===== config.mk =====
export PLATFORM = ihp-sg13g2
export DESIGN_NAME = bsg_mem_subbanked_rr_arbiter
export DESIGN_NICKNAME = d
export VERILOG_FILES = /design/src/rtl/bsg_mem_subbanked_rr_arbiter_pkg.sv /design/src/rtl/bsg_mem_subbanked_rr_resp_slot.sv /design/src/rtl/bsg_mem_subbanked_rr_arbiter.sv
export SDC_FILE = /design/constraint.sdc
export NUM_CORES = 1
export LEC_CHECK = 0
export ABC_CLOCK_PERIOD_IN_PS = 1420
export BUFFER_PORTS_ARGS = -buffer_cell sg13g2_buf_2
export CORE_MARGIN = 20
export CORE_UTILIZATION = 44
export CTS_CLUSTER_DIAMETER = 120
export DETAILED_ROUTE_END_ITERATION = 10
export GPL_TIMING_DRIVEN = 0
export PLACE_DENSITY = 0.8
export SLEW_MARGIN = 20
export SYNTH_ARGS = -nofsm -noshare
export SYNTH_HDL_FRONTEND = slang
export SYNTH_HIERARCHICAL = 1
export SYNTH_SLANG_ARGS = --single-unit

===== constraint.sdc =====
create_clock -name clk_i -period 1.42 [get_ports clk_i]
set_clock_uncertainty 0.1 [all_clocks]
set_input_delay 0.213 -clock clk_i [delete_from_list [all_inputs] [get_ports clk_i]]
set_output_delay 0.213 -clock clk_i [all_outputs]
set_load 0.03 [all_outputs]

===== src/rtl/bsg_mem_subbanked_rr_arbiter_pkg.sv =====
// Shared types and constants for the subbanked memory round-robin arbiter.
package bsg_mem_subbanked_rr_arbiter_pkg;

    localparam int counter_width_lp = 32;

    typedef enum logic [1:0] {
        IDLE     = 2'd0,
        INFLIGHT = 2'd1,
        HOLD     = 2'd2
    } resp_state_e;

    function automatic int safe_clog2(input int x);
        return (x <= 1) ? 1 : $clog2(x);
    endfunction

endpackage


===== src/rtl/bsg_mem_subbanked_rr_resp_slot.sv =====
// Per-requester read-response slot: tracks one outstanding read, bypasses the
// memory output in the return cycle and holds it until the requester yumis.
module bsg_mem_subbanked_rr_resp_slot
    import bsg_mem_subbanked_rr_arbiter_pkg::*;
#(
    parameter int width_p = 64
) (
    input  logic               clk_i,
    input  logic               reset_n_i,
    input  logic               accept_read_i,
    input  logic               yumi_i,
    input  logic [width_p-1:0] mem_data_i,
    output logic               v_o,
    output logic [width_p-1:0] data_o,
    output logic               idle_o
);

    resp_state_e        state_reg, state_next;
    logic [width_p-1:0] data_reg;

    always_ff @(posedge clk_i or negedge reset_n_i) begin
        if (!reset_n_i) begin
            state_reg <= IDLE;
            data_reg  <= '0;
        end else begin
            state_reg <= state_next;
            // Memory output is only valid for one cycle, so capture it now.
            if (state_reg == INFLIGHT)
                data_reg <= mem_data_i;
        end
    end

    always_comb begin
        state_next = state_reg;
        unique case (state_reg)
            IDLE:     if (accept_read_i) state_next = INFLIGHT;
            INFLIGHT: state_next = yumi_i ? IDLE : HOLD;
            HOLD:     if (yumi_i) state_next = IDLE;
            default:  state_next = IDLE;
        endcase
    end

    assign v_o    = (state_reg != IDLE);
    assign idle_o = (state_reg == IDLE);
    assign data_o = (state_reg == INFLIGHT) ? mem_data_i : data_reg;

    assert property (@(posedge clk_i) disable iff (!reset_n_i) yumi_i |-> v_o)
        else $error("yumi_i asserted without v_o");

endmodule


===== src/rtl/bsg_mem_subbanked_rr_arbiter.sv =====
// Round-robin arbiter sharing one subbanked byte-masked SRAM between requesters.
// Optional statistics counters: define BSG_MEM_SUBBANKED_RR_ARBITER_STATS_EN.
module bsg_mem_subbanked_rr_arbiter
    import bsg_mem_subbanked_rr_arbiter_pkg::*;
#(
    parameter int width_p       = 64,
    parameter int els_p         = 512,
    parameter int num_subbank_p = 2,
    parameter int num_req_p     = 2,
    localparam int subbank_width_lp = width_p / num_subbank_p,
    localparam int mask_width_lp    = subbank_width_lp / 8,
    localparam int lg_els_lp        = safe_clog2(els_p)
) (
    input  logic                                                  clk_i,
    input  logic                                                  reset_n_i,
    input  logic [num_req_p-1:0]                                  v_i,
    input  logic [num_req_p-1:0]                                  w_i,
    input  logic [num_req_p-1:0][num_subbank_p-1:0]               subbank_v_i,
    input  logic [num_req_p-1:0][lg_els_lp-1:0]                   addr_i,
    input  logic [num_req_p-1:0][width_p-1:0]                     data_i,
    input  logic [num_req_p-1:0][num_subbank_p-1:0][mask_width_lp-1:0] w_mask_i,
    output logic [num_req_p-1:0]                                  ready_o,
    output logic [num_req_p-1:0]                                  v_o,
    output logic [num_req_p-1:0][width_p-1:0]                     data_o,
    input  logic [num_req_p-1:0]                                  yumi_i,
    output logic [num_subbank_p-1:0]                              mem_v_o,
    output logic                                                  mem_w_o,
    output logic [lg_els_lp-1:0]                                  mem_addr_o,
    output logic [width_p-1:0]                                    mem_data_o,
    output logic [num_subbank_p-1:0][mask_width_lp-1:0]           mem_w_mask_o,
    input  logic [width_p-1:0]                                    mem_data_i
`ifdef BSG_MEM_SUBBANKED_RR_ARBITER_STATS_EN
    ,
    output logic [num_req_p-1:0][counter_width_lp-1:0]            grant_cnt_o,
    output logic [counter_width_lp-1:0]                           conflict_cnt_o
`endif
);

    localparam int lg_req_lp = safe_clog2(num_req_p);

    logic [num_req_p-1:0] slot_idle;
    logic [num_req_p-1:0] eligible;
    logic [num_req_p-1:0] grant;
    logic [lg_req_lp-1:0] grant_idx;
    logic [lg_req_lp-1:0] cand_idx;
    logic                 grant_found;
    logic [lg_req_lp-1:0] last_grant_reg;

    assign eligible = v_i & slot_idle;

    // Search starts one past the last winner so every requester gets a turn.
    always_comb begin
        grant       = '0;
        grant_idx   = '0;
        cand_idx    = '0;
        grant_found = 1'b0;
        for (int k = 1; k <= num_req_p; k++) begin
            cand_idx = lg_req_lp'((int'(last_grant_reg) + k) % num_req_p);
            if (!grant_found && eligible[cand_idx]) begin
                grant[cand_idx] = 1'b1;
                grant_idx       = cand_idx;
                grant_found     = 1'b1;
            end
        end
    end

    always_ff @(posedge clk_i or negedge reset_n_i) begin
        if (!reset_n_i)
            last_grant_reg <= lg_req_lp'(num_req_p - 1);
        else if (grant_found)
            last_grant_reg <= grant_idx;
    end

    assign ready_o    = grant;
    assign mem_v_o    = grant_found ? subbank_v_i[grant_idx] : '0;
    assign mem_w_o    = w_i[grant_idx];
    assign mem_addr_o = addr_i[grant_idx];
    assign mem_data_o = data_i[grant_idx];

    generate
        for (genvar gi = 0; gi < num_subbank_p; gi++) begin : g_mask
            assign mem_w_mask_o[gi] = (grant_found && subbank_v_i[grant_idx][gi])
                                    ? w_mask_i[grant_idx][gi] : '0;
        end

        for (genvar gi = 0; gi < num_req_p; gi++) begin : g_slot
            bsg_mem_subbanked_rr_resp_slot #(
                .width_p (width_p)
            ) slot (
                .clk_i         (clk_i),
                .reset_n_i     (reset_n_i),
                .accept_read_i (grant[gi] & ~w_i[gi]),
                .yumi_i        (yumi_i[gi]),
                .mem_data_i    (mem_data_i),
                .v_o           (v_o[gi]),
                .data_o        (data_o[gi]),
                .idle_o        (slot_idle[gi])
            );
        end
    endgenerate

`ifdef BSG_MEM_SUBBANKED_RR_ARBITER_STATS_EN
    logic [num_req_p-1:0][counter_width_lp-1:0] grant_cnt_reg;
    logic [counter_width_lp-1:0]                conflict_cnt_reg;

    generate
        for (genvar gi = 0; gi < num_req_p; gi++) begin : g_grant_cnt
            always_ff @(posedge clk_i or negedge reset_n_i) begin
                if (!reset_n_i)
                    grant_cnt_reg[gi] <= '0;
                else if (grant[gi] && (grant_cnt_reg[gi] != '1))
                    grant_cnt_reg[gi] <= grant_cnt_reg[gi] + 1'b1;
            end
        end
    endgenerate

    always_ff @(posedge clk_i or negedge reset_n_i) begin
        if (!reset_n_i)
            conflict_cnt_reg <= '0;
        else if (($countones(eligible) > 1) && (conflict_cnt_reg != '1))
            conflict_cnt_reg <= conflict_cnt_reg + 1'b1;
    end

    assign grant_cnt_o    = grant_cnt_reg;
    assign conflict_cnt_o = conflict_cnt_reg;
`endif

endmodule


==> results of run 1 <==
[routing by layer]
metal	track usage, %	vias up	routed length, um	part of all wire [%]
Metal1	-	3163	-	-
Metal2	42.3	3951	29600	48
Metal3	24.7	687	24900	40
Metal4	1.07	10	7020	11
Metal5	0	-	156	0.25
[cells in the final DEF (no fill, tap or decap), drive strengths merged]
| cell | Yosys | routed |
|---|---|---|
| buf | 27 | 748 |
| mux2 | 202 | 202 |
| dfrbpq | 133 | 133 |
| dlygate4sd3 | 0 | 44 |
| a21oi | 12 | 12 |
| inv | 5 | 10 |
| nand3 | 9 | 9 |
| nand2 | 9 | 9 |
| a21o | 8 | 8 |
| nand2b | 6 | 6 |
| and2 | 5 | 5 |
| a22oi | 2 | 2 |
| nor2 | 2 | 2 |
| nand3b | 1 | 1 |
| nor2b | 1 | 1 |
| or2 | 1 | 1 |
[power groups by stage]
stage,Sequential (W),Clock [W],Combinational [W]
finish,0.00806,0.00499,0.0127
global route,0.00814,0.00510,0.0130
CTS,0.00788,0.00472,0.0102
detailed placement,0.00791,0,0.00681
global placement,0.00786,0,0.00668
floorplan,0.00777,0,0.00426
[critical path, stage by stage (launching register included)]
cell and delay, ns:
dfrbpq_1 0.21, or2_1 0.16, inv_2 0.05, nand3b_1 0.10, buf_4 0.10, nand2_2 0.05
inv_4 0.04, buf_16 0.08, buf_16 0.08, buf_16 0.07, buf_16 0.07, mux2_1 0.18
buf_8 0.11
[worst max-delay path by stage]
stage | endpoint | slack, ns | cells past startpoint
after floorplan | mem_addr_o[5] | 0.003 | 9
after global placement | g_slot[1].slot/data_reg[53] | -0.72 | 1
after detailed placement | mem_data_o[25] | -0.68 | 10
after CTS | mem_data_o[43] | -0.40 | 12
after global routing | mem_addr_o[3] | -0.65 | 12
final | mem_data_o[25] | -0.57 | 12
[cells by family (layout without fill, tap and decap cells)]
family	count (synthesis)	count (layout)	synth area share (%)
AO/OA/AOI/OAI	22	22	2.03
flip-flops	133	133	57.1
buffers and inverters	32	802	6.13
AND/OR/NAND/NOR	34	34	2.69
multiplexers	202	202	32.1
[stage by stage]
step	TNS, ns	setup WS (ns)	std cells
6_report	-71.87	-0.570	1193
5_1_grt	-85.74	-0.646	1193
4_1_cts	-50.93	-0.401	1103
3_5_place_dp	-63.79	-0.677	926
3_3_place_gp	-90.54	-0.725	876
2_1_floorplan	0	0.00335	423
[what timing repair did]
item,4_1_cts,5_1_grt
gates cloned,0,0
pin swaps,13,15
hold endpoints to repair,76,0
hold buffers,44,0
setup buffers,85,98
setup endpoints to repair,286,222
resized for setup,462,176
[layout make-up]
class | instances | share of cell area [%]
Timing Repair Buffer | 720 | 44.5
Clock inverter | 5 | 0.114
Sequential cell | 133 | 27.3
Buffer | 23 | 3.33
Inverter | 5 | 0.145
Multi-Input combinational cell | 258 | 18.2
Clock buffer | 49 | 6.31
==> flow_summary.json, run 1 <==
{
  "crit_type": "flip-flop to output pin",
  "switching_power_w": 0.00790,
  "drive_above_1_share_pct": 54.6,
  "largest_reg_flops": 128,
  "status": "finished with violations",
  "whs_ns": 0.0222,
  "hold_path_class": "input port to flip-flop",
  "setup_viol": 214,
  "fill_cells": 338,
  "synth_cell_types": 22,
  "grt_pass1_vias": 7185,
  "coreArea_um2": 24900,
  "p_leak_nw": 483,
  "path_clk_slew_ns": 0.03,
  "final-seq-area_um2": 6520,
  "syn-cell-area_um2": 11400,
  "dp_hpwl_um": 31800,
  "slew_violations": 0,
  "antenna_left": 0,
  "violations": "max-fanout violations, negative setup slack",
  "cts_max_path_buffers": 3,
  "port_buffers": 453,
  "boundaryPins": 454,
  "globalRouteTotalUtil_pct": 16.5,
  "initial_utilization_pct": 45.8,
  "avgSynthCellArea_um2": 27.0,
  "period_minus_slack_ns": 1.99,
  "finish.net_count": 1428,
  "drtIter0Drc": 905,
  "fmaxAchievable_mhz": 503,
  "multiInputGateArea_um2": 4350,
  "fin_area_um2": 23900,
  "dr.pass1.iters": 7,
  "min_from": "mem_data_i[46]",
  "critPathRequiredTime_ns": 1.11,
  "dpl_cell_area_um2": 15900,
  "switching_share_pct": 30.7,
  "post-route-period-util_pct": 140,
  "internal_power_w": 0.0178,
  "yosysSeqAreaShare_pct": 57.1,
  "fanout_violations": 1,
  "yosysMostFrequentCell": "mux2_1",
  "synth_largest_area_cell": "dfrbpq_1",
  "cts.sink_count": 133,
  "utilization_pct": 95.7,
  "worstSetupEndpointType": "output pin",
  "r2r_start": "g_slot[0].slot/state_reg[1]",
  "overflow": 0,
  "wl_per_cell_um": 51.7,
  "grt_pass1_wl_um": 70100,
  "syn2layout_area_growth_pct": 109,
  "power_frac_comb_pct": 49.3,
  "synth_cells": 423,
  "synth_warnings": 5,
  "worstMarginPinSlew_ns": 0.292,
  "cts_max_level": 5,
  "vias": 7811,
  "whs_endpoint": "g_slot[1].slot/data_reg[46]",
  "routed_wl_um": 61600,
  "clock_latency_ns": 0.37,
  "die_w_um": 201,
  "ys_ff_latch": 133,
  "cts_tree": "built",
  "r2r_end": "g_slot[0].slot/data_reg[38]",
  "power_density_nw_per_um2": 1080,
  "min_path_cells": 2,
  "grt_setup_unrepaired": "true",
  "power.total_w": 0.0257,
  "diodes": 0,
  "arrival_ns": 1.68,
  "via_per_inst": 6.55,
  "cts_buffers": 49,
  "remaining_drc_errors": 0,
  "ys.flop_type": "dfrbpq_1",
  "fin_ws_ns": -0.570,
  "tapCellCount": 0,
  "cts-root-buf": "buf_8",
  "slew_headroom_pct": 88.3,
  "cap_violations": 0,
  "setup.worst_path.start_class": "flip-flop",
  "r2r_slack_ns": 0.05,
  "syn-num-nets": 661,
  "yosys-top-cells-count": "mux2_1 (202), dfrbpq_1 (133), buf_8 (14)",
  "die_area_um2": 40400,
  "grt_max_degree": 17,
  "critPathMaxFanout": 8,
  "rows": 41,
  "peakVddDrop_mv": 8.85,
  "crit_path_start": "g_slot[0].slot/state_reg[1]",
  "antenna_found_initial": 0,
  "gp_congestion": 0.748,
  "fp.dieH_um": 201,
  "p_seq_share_pct": 31.3,
  "ff2ff_path_depth": 8,
  "hold_viol_final": 0,
  "netlist.area_leader.share_pct": 57.1,
  "clkPwrFrac_pct": 19.4,
  "synthTopCellsByArea": "dfrbpq_1 (57%), mux2_1 (32%), buf_8 (2.9%)"
}
(Power assumes the default switching activity.)
==> run 2: changes to the inputs <==
- ABC_CLOCK_PERIOD_IN_PS: 1420 -> 1920
- clock period: 1.42 -> 1.92 ns (I/O delays scaled with it)
==> run 2 against run 1 <==
Via count fell by 29%; register-to-register slack improved by 0.68 ns; the flow finishes with violations (max-fanout violations); non-clock buffer count is 200 lower; critical path type unchanged; combinational power down 58%; clock-buffer cell count is the same; sequential power shrank 28%; clock power fell by 30%; highest routed layer is now Metal4.
==> flow_summary.json, run 2 (synthesis results as in run 1) <==
{
  "overflow": 0,
  "grt_max_degree": 17,
  "dp_hpwl_um": 31800,
  "cts_max_path_buffers": 3,
  "layout_common_cells": "buf_2 (425), mux2_1 (202), dfrbpq_1 (131), buf_8 (80), buf_1 (35)",
  "cts_buffers": 49,
  "cp_cell_sequence": "or2_1 > inv_2 > nand3b_1 > buf_4 > nand2_2 > inv_4 > buf_16 > buf_16 > buf_16 > buf_16 > mux2_1 > buf_8",
  "min_from": "w_i[0]",
  "remaining_drc_errors": 0,
  "whs_ns": 0.0167,
  "worstMarginPinSlew_ns": 0.294,
  "initial_utilization_pct": 45.8,
  "worstSetupEndpointType": "output pin",
  "wl_metal2_um": 20100,
  "crit_type": "flip-flop to output pin",
  "dpl_cell_area_um2": 15900,
  "grt_setup_unrepaired": "true",
  "status": "finished with violations",
  "power_frac_comb_pct": 36.6,
  "die_area_um2": 40400,
  "routed_wl_um": 39300,
  "final_common_cell": "buf_2",
  "fin_area_um2": 18400,
  "hold_path_class": "input port to flip-flop",
  "boundaryPins": 454,
  "whs_endpoint": "g_slot[0].slot/state_reg[0]",
  "cpMostUsedCell": "buf_16",
  "vias": 5556,
  "fp.dieH_um": 201,
  "gp_congestion": 0.748,
  "violations": "max-fanout violations",
  "cap_violations": 0,
  "p_leak_nw": 625,
  "tapCellCount": 0,
  "die_w_um": 201,
  "min_path_cells": 3,
  "p_seq_share_pct": 39.7,
  "clkPwrFrac_pct": 23.7,
  "cts.sink_count": 133,
  "stdcell_count": 993,
  "critPathRequiredTime_ns": 1.53,
  "dr.pass1.iters": 4,
  "grt_pass1_wl_um": 52700,
  "r2r_end": "g_slot[1].slot/data_reg[44]",
  "antenna_found_initial": 0,
  "coreArea_um2": 24900,
  "post-route-period-util_pct": 99.1,
  "drive_above_1_share_pct": 56.9,
  "diodes": 0,
  "slew_headroom_pct": 88.3,
  "cts-root-buf": "buf_8",
  "routed-wl-metal3_um": 18500,
  "syn2layout_area_growth_pct": 60.7,
  "setup_viol": 0,
  "grt_pass1_vias": 6013,
  "peakVddDrop_mv": 9.23,
  "fill_cells": 978,
  "switching_power_w": 0.00429,
  "globalRouteTotalUtil_pct": 12.2,
  "switching_share_pct": 29.2,
  "hold_viol_final": 0,
  "largest_reg_flops": 128,
  "critPathMaxFanout": 8,
  "wl_per_cell_um": 39.6,
  "path_clk_slew_ns": 0.02,
  "finish.net_count": 1228,
  "clock_latency_ns": 0.36,
  "arrival_ns": 1.51,
  "fmaxAchievable_mhz": 526,
  "max_stage_delay_ns": 0.18,
  "internal_power_w": 0.0104,
  "dp.cells": 926,
  "cp_slowest_cell": "dfrbpq_2",
  "port_buffers": 453,
  "wl_metal4_um": 698,
  "r2r_start": "g_slot[1].slot/state_reg[1]",
  "period_minus_slack_ns": 1.90,
  "antenna_left": 0,
  "via_per_inst": 5.60,
  "rows": 41,
  "power_density_nw_per_um2": 799,
  "cts_tree": "built",
  "r2r_slack_ns": 0.73,
  "setup.worst_path.start_class": "flip-flop",
  "fanout_violations": 1,
  "slew_violations": 0,
  "cts_max_level": 5,
  "drtIter0Drc": 252,
  "ff2ff_path_depth": 6
}
## run 2: layer usage
metal   vias up  part of all wire (%)  track usage [%]
Metal1     2769                     -                -
Metal2     2652                    51             29.2
Metal3      135                    47             20.6
Metal4        0                   1.8           0.0442
Metal5        -                     0                0
## run 2: how the worst max path moves through the flow
| stage | slack [ns] | startpoint | depth (start not counted) | end |
|---|---|---|---|---|
| 2_1_floorplan | 0.43 | g_slot[0].slot/state_reg[0] | 9 | mem_addr_o[5] |
| 3_3_place_gp | -0.30 | reset_n_i | 1 | g_slot[1].slot/data_reg[53] |
| 3_5_place_dp | -0.26 | v_i[0] | 11 | mem_data_o[25] |
| 4_1_cts | -0.006 | g_slot[0].slot/state_reg[0] | 12 | mem_data_o[43] |
| 5_1_grt | -0.05 | g_slot[0].slot/state_reg[1] | 12 | mem_data_o[29] |
| 6_report | 0.02 | g_slot[0].slot/state_reg[1] | 12 | mem_data_o[43] |
## run 2: worst max-delay path, delay by kind of cell, from the launching register on
| family | cells | cell delay, ns |
|---|---|---|
| DFF | 1 | 0.18 |
| and+or+nand+nor | 3 | 0.24 |
| muxes | 1 | 0.16 |
| buffers and inverters | 8 | 0.57 |
## run 2: power by group through the flow
stage	clock, W	combinational [W]	sequential [W]
floorplan	0	0.00315	0.00574
global placement	0	0.00494	0.00582
detailed placement	0	0.00504	0.00585
CTS	0.00349	0.00523	0.00583
global route	0.00362	0.00562	0.00589
finish	0.00347	0.00537	0.00582
## run 2: timing repair
| action | 4_1_cts | 5_1_grt |
|---|---|---|
| gates resized for setup | 74 | 53 |
| endpoints found under the hold margin | 2 | 0 |
| setup buffers | 6 | 5 |
| setup endpoints to repair | 164 | 116 |
| hold buffers | 2 | 0 |
| pin swaps | 4 | 5 |
## run 2: area by class of cell
cell class / instances / area (um2) / area share, %
plain buffers: 27 / 684 / 3.73
clock buffers: 49 / 1500 / 8.19
clock inverters: 5 / 27.2 / 0.148
inverters: 5 / 34.5 / 0.188
multi-input cells: 258 / 4220 / 23.0
flip-flops and latches: 133 / 6520 / 35.5
repair buffers: 516 / 5370 / 29.2
## run 2: stage by stage
stage	util [%]	setup TNS, ns	total power (W)	setup slack [ns]
after floorplan	-	0	0.00889	0.428
after global routing	73.7	-0.882	0.0151	-0.0454
final	73.7	0	0.0147	0.0179
after global placement	62.3	-32.71	0.0108	-0.300
after CTS	71.9	-0.00570	0.0145	-0.00570
after detailed placement	63.8	-5.93	0.0109	-0.261
==> run 3: changes to the inputs <==
- MAX_ROUTING_LAYER: not set -> Metal4
==> run 3 against run 2 <==
The run still ends with max-fanout violations unresolved; wire length up 0.63%; first-iteration DRC count up 24%; via count up 1.8%; worst hold slack better by 0.0017 ns; maximum frequency down 0.11%; sequential share of layout area down 0.10 points; final cell count up 0.70%; sequential power about the same; register-to-register slack about the same; sequential cell count unchanged; largest cell class unchanged; largest power group unchanged; highest routed layer unchanged.
==> flow_summary.json, run 3 (synthesis results as in run 1) <==
{
  "fanout_violations": 1,
  "port_buffers": 453,
  "ff2ff_path_depth": 7,
  "cts_tree": "built",
  "min_from": "w_i[0]",
  "syn2layout_area_growth_pct": 61.2,
  "cts-root-buf": "buf_8",
  "critPathRequiredTime_ns": 1.53,
  "fmaxAchievable_mhz": 525,
  "wl_per_cell_um": 39.5,
  "post-route-period-util_pct": 99.2,
  "final_common_cell": "buf_2",
  "globalRouteTotalUtil_pct": 17.0,
  "dr.pass1.iters": 5,
  "antenna_left": 0,
  "grt_pass1_wl_um": 52800,
  "wl_metal4_um": 1190,
  "overflow": 0,
  "peakVddDrop_mv": 9.21,
  "setup.worst_path.start_class": "flip-flop",
  "coreArea_um2": 24900,
  "r2r_end": "g_slot[0].slot/data_reg[13]",
  "cp_cell_sequence": "or2_1 > inv_2 > nand3b_1 > buf_4 > nand2_2 > inv_4 > buf_16 > buf_16 > buf_16 > buf_16 > mux2_1 > buf_8",
  "finish.net_count": 1235,
  "die_w_um": 201,
  "cpMostUsedCell": "buf_16",
  "cap_violations": 0,
  "status": "finished with violations",
  "drtIter0Drc": 313,
  "path_clk_slew_ns": 0.02,
  "tapCellCount": 0,
  "grt_util_metal4_pct": 0.409,
  "routed-wl-metal3_um": 18500,
  "drive_above_1_share_pct": 56.3,
  "rows": 41,
  "cts_buffers": 49,
  "p_leak_nw": 624,
  "layout_common_cells": "buf_2 (429), mux2_1 (202), dfrbpq_1 (131), buf_8 (77), buf_1 (36)",
  "setup_viol": 0,
  "cts_max_path_buffers": 3,
  "min_path_cells": 3,
  "boundaryPins": 454,
  "metal2_usage_pct": 29.1,
  "worstMarginPinSlew_ns": 0.279,
  "max_stage_delay_ns": 0.18,
  "routed_wl_um": 39500,
  "violations": "max-fanout violations",
  "remaining_drc_errors": 0,
  "cp_slowest_cell": "dfrbpq_2",
  "fin_area_um2": 18400,
  "grt_setup_unrepaired": "true",
  "worstSetupEndpointType": "output pin",
  "use_metal3_pct": 20.4,
  "initial_utilization_pct": 45.8,
  "whs_endpoint": "g_slot[0].slot/state_reg[0]",
  "slew_violations": 0,
  "die_area_um2": 40400,
  "cts_max_level": 5,
  "vias": 5654,
  "cts.sink_count": 133,
  "grt_pass1_vias": 6041,
  "dpl_cell_area_um2": 15900,
  "dp_hpwl_um": 31800,
  "hold_viol_final": 0,
  "tns_ns": 0,
  "r2r_slack_ns": 0.73,
  "arrival_ns": 1.52,
  "grt_max_degree": 17,
  "slew_headroom_pct": 88.9,
  "r2r_start": "g_slot[0].slot/state_reg[0]",
  "antenna_found_initial": 0,
  "largest_reg_flops": 128,
  "diodes": 0,
  "gp_congestion": 0.956,
  "grt-busiest-layer": "Metal2",
  "via_per_inst": 5.65,
  "wl_metal2_um": 19800,
  "period_minus_slack_ns": 1.90,
  "clock_latency_ns": 0.36,
  "hold_path_class": "input port to flip-flop",
  "fp.dieH_um": 201,
  "critPathMaxFanout": 8,
  "power_density_nw_per_um2": 796,
  "crit_type": "flip-flop to output pin"
}
[run 3: cell types whose count changed in the layout (fill, tap and decap cells not counted), sizes merged]
| cell | before | now |
|---|---|---|
| dlygate4sd3 | 2 | 9 |
[run 3: report_power, final]
group	switching (W)	internal (W)
sequential	0.000246	0.00557
combinational	0.00304	0.00232
clock	0.00101	0.00247
[run 3: critical path, delay by kind of cell, from the launching register on]
family        cells  cell delay (ns)
mux               1             0.16
flops             1             0.18
simple gates      3             0.24
buf+inv           8             0.57
[run 3: final cells by class]
type                       count  area [um2]
timing repair buffer         523        5430
inverter                       5        34.5
sequential                   133        6520
clock buffer                  49        1500
buffer                        27         682
clock inverter                 5        27.2
fill                         965        6510
multi-input combinational    258        4210
[run 3: metal layers]
layer | up-vias | part of all wire [%]
Metal4 | 0 | 3.0
Metal5 | - | 0
Metal1 | 2781 | -
Metal2 | 2730 | 50
Metal3 | 143 | 47
[run 3: worst max-delay path by stage]
| stage | from | end |
|---|---|---|
| 2_1_floorplan | g_slot[0].slot/state_reg[0] | mem_addr_o[5] |
| 3_5_place_dp | v_i[0] | mem_data_o[25] |
| 4_1_cts | g_slot[0].slot/state_reg[0] | mem_data_o[43] |
| 5_1_grt | g_slot[0].slot/state_reg[1] | mem_data_o[43] |
| 6_report | g_slot[0].slot/state_reg[1] | mem_data_o[43] |
| 3_3_place_gp | reset_n_i | g_slot[1].slot/data_reg[53] |
[run 3: per-stage QoR]
step | power, W | hold WS, ns | util (%) | setup slack, ns | cells
after global routing | 0.0151 | 0.000717 | 73.9 | -0.0393 | 1000
after detailed placement | 0.0109 | 0.201 | 63.8 | -0.261 | 926
after CTS | 0.0145 | 0.00956 | 71.9 | -0.00570 | 988
after floorplan | 0.00889 | 0.182 | - | 0.428 | 423
after global placement | 0.0108 | 0.199 | 62.3 | -0.300 | 876
final | 0.0147 | 0.0184 | 73.9 | 0.0158 | 1000
[run 3: timing repair]
item / 4_1_cts / 5_1_grt
pin swaps: 4 / 4
hold buffers: 2 / 7
resized for setup: 74 / 43
endpoints found under the setup margin: 164 / 84
cloned: 0 / 0
endpoints found under the hold margin: 2 / 7
setup buffers: 6 / 5
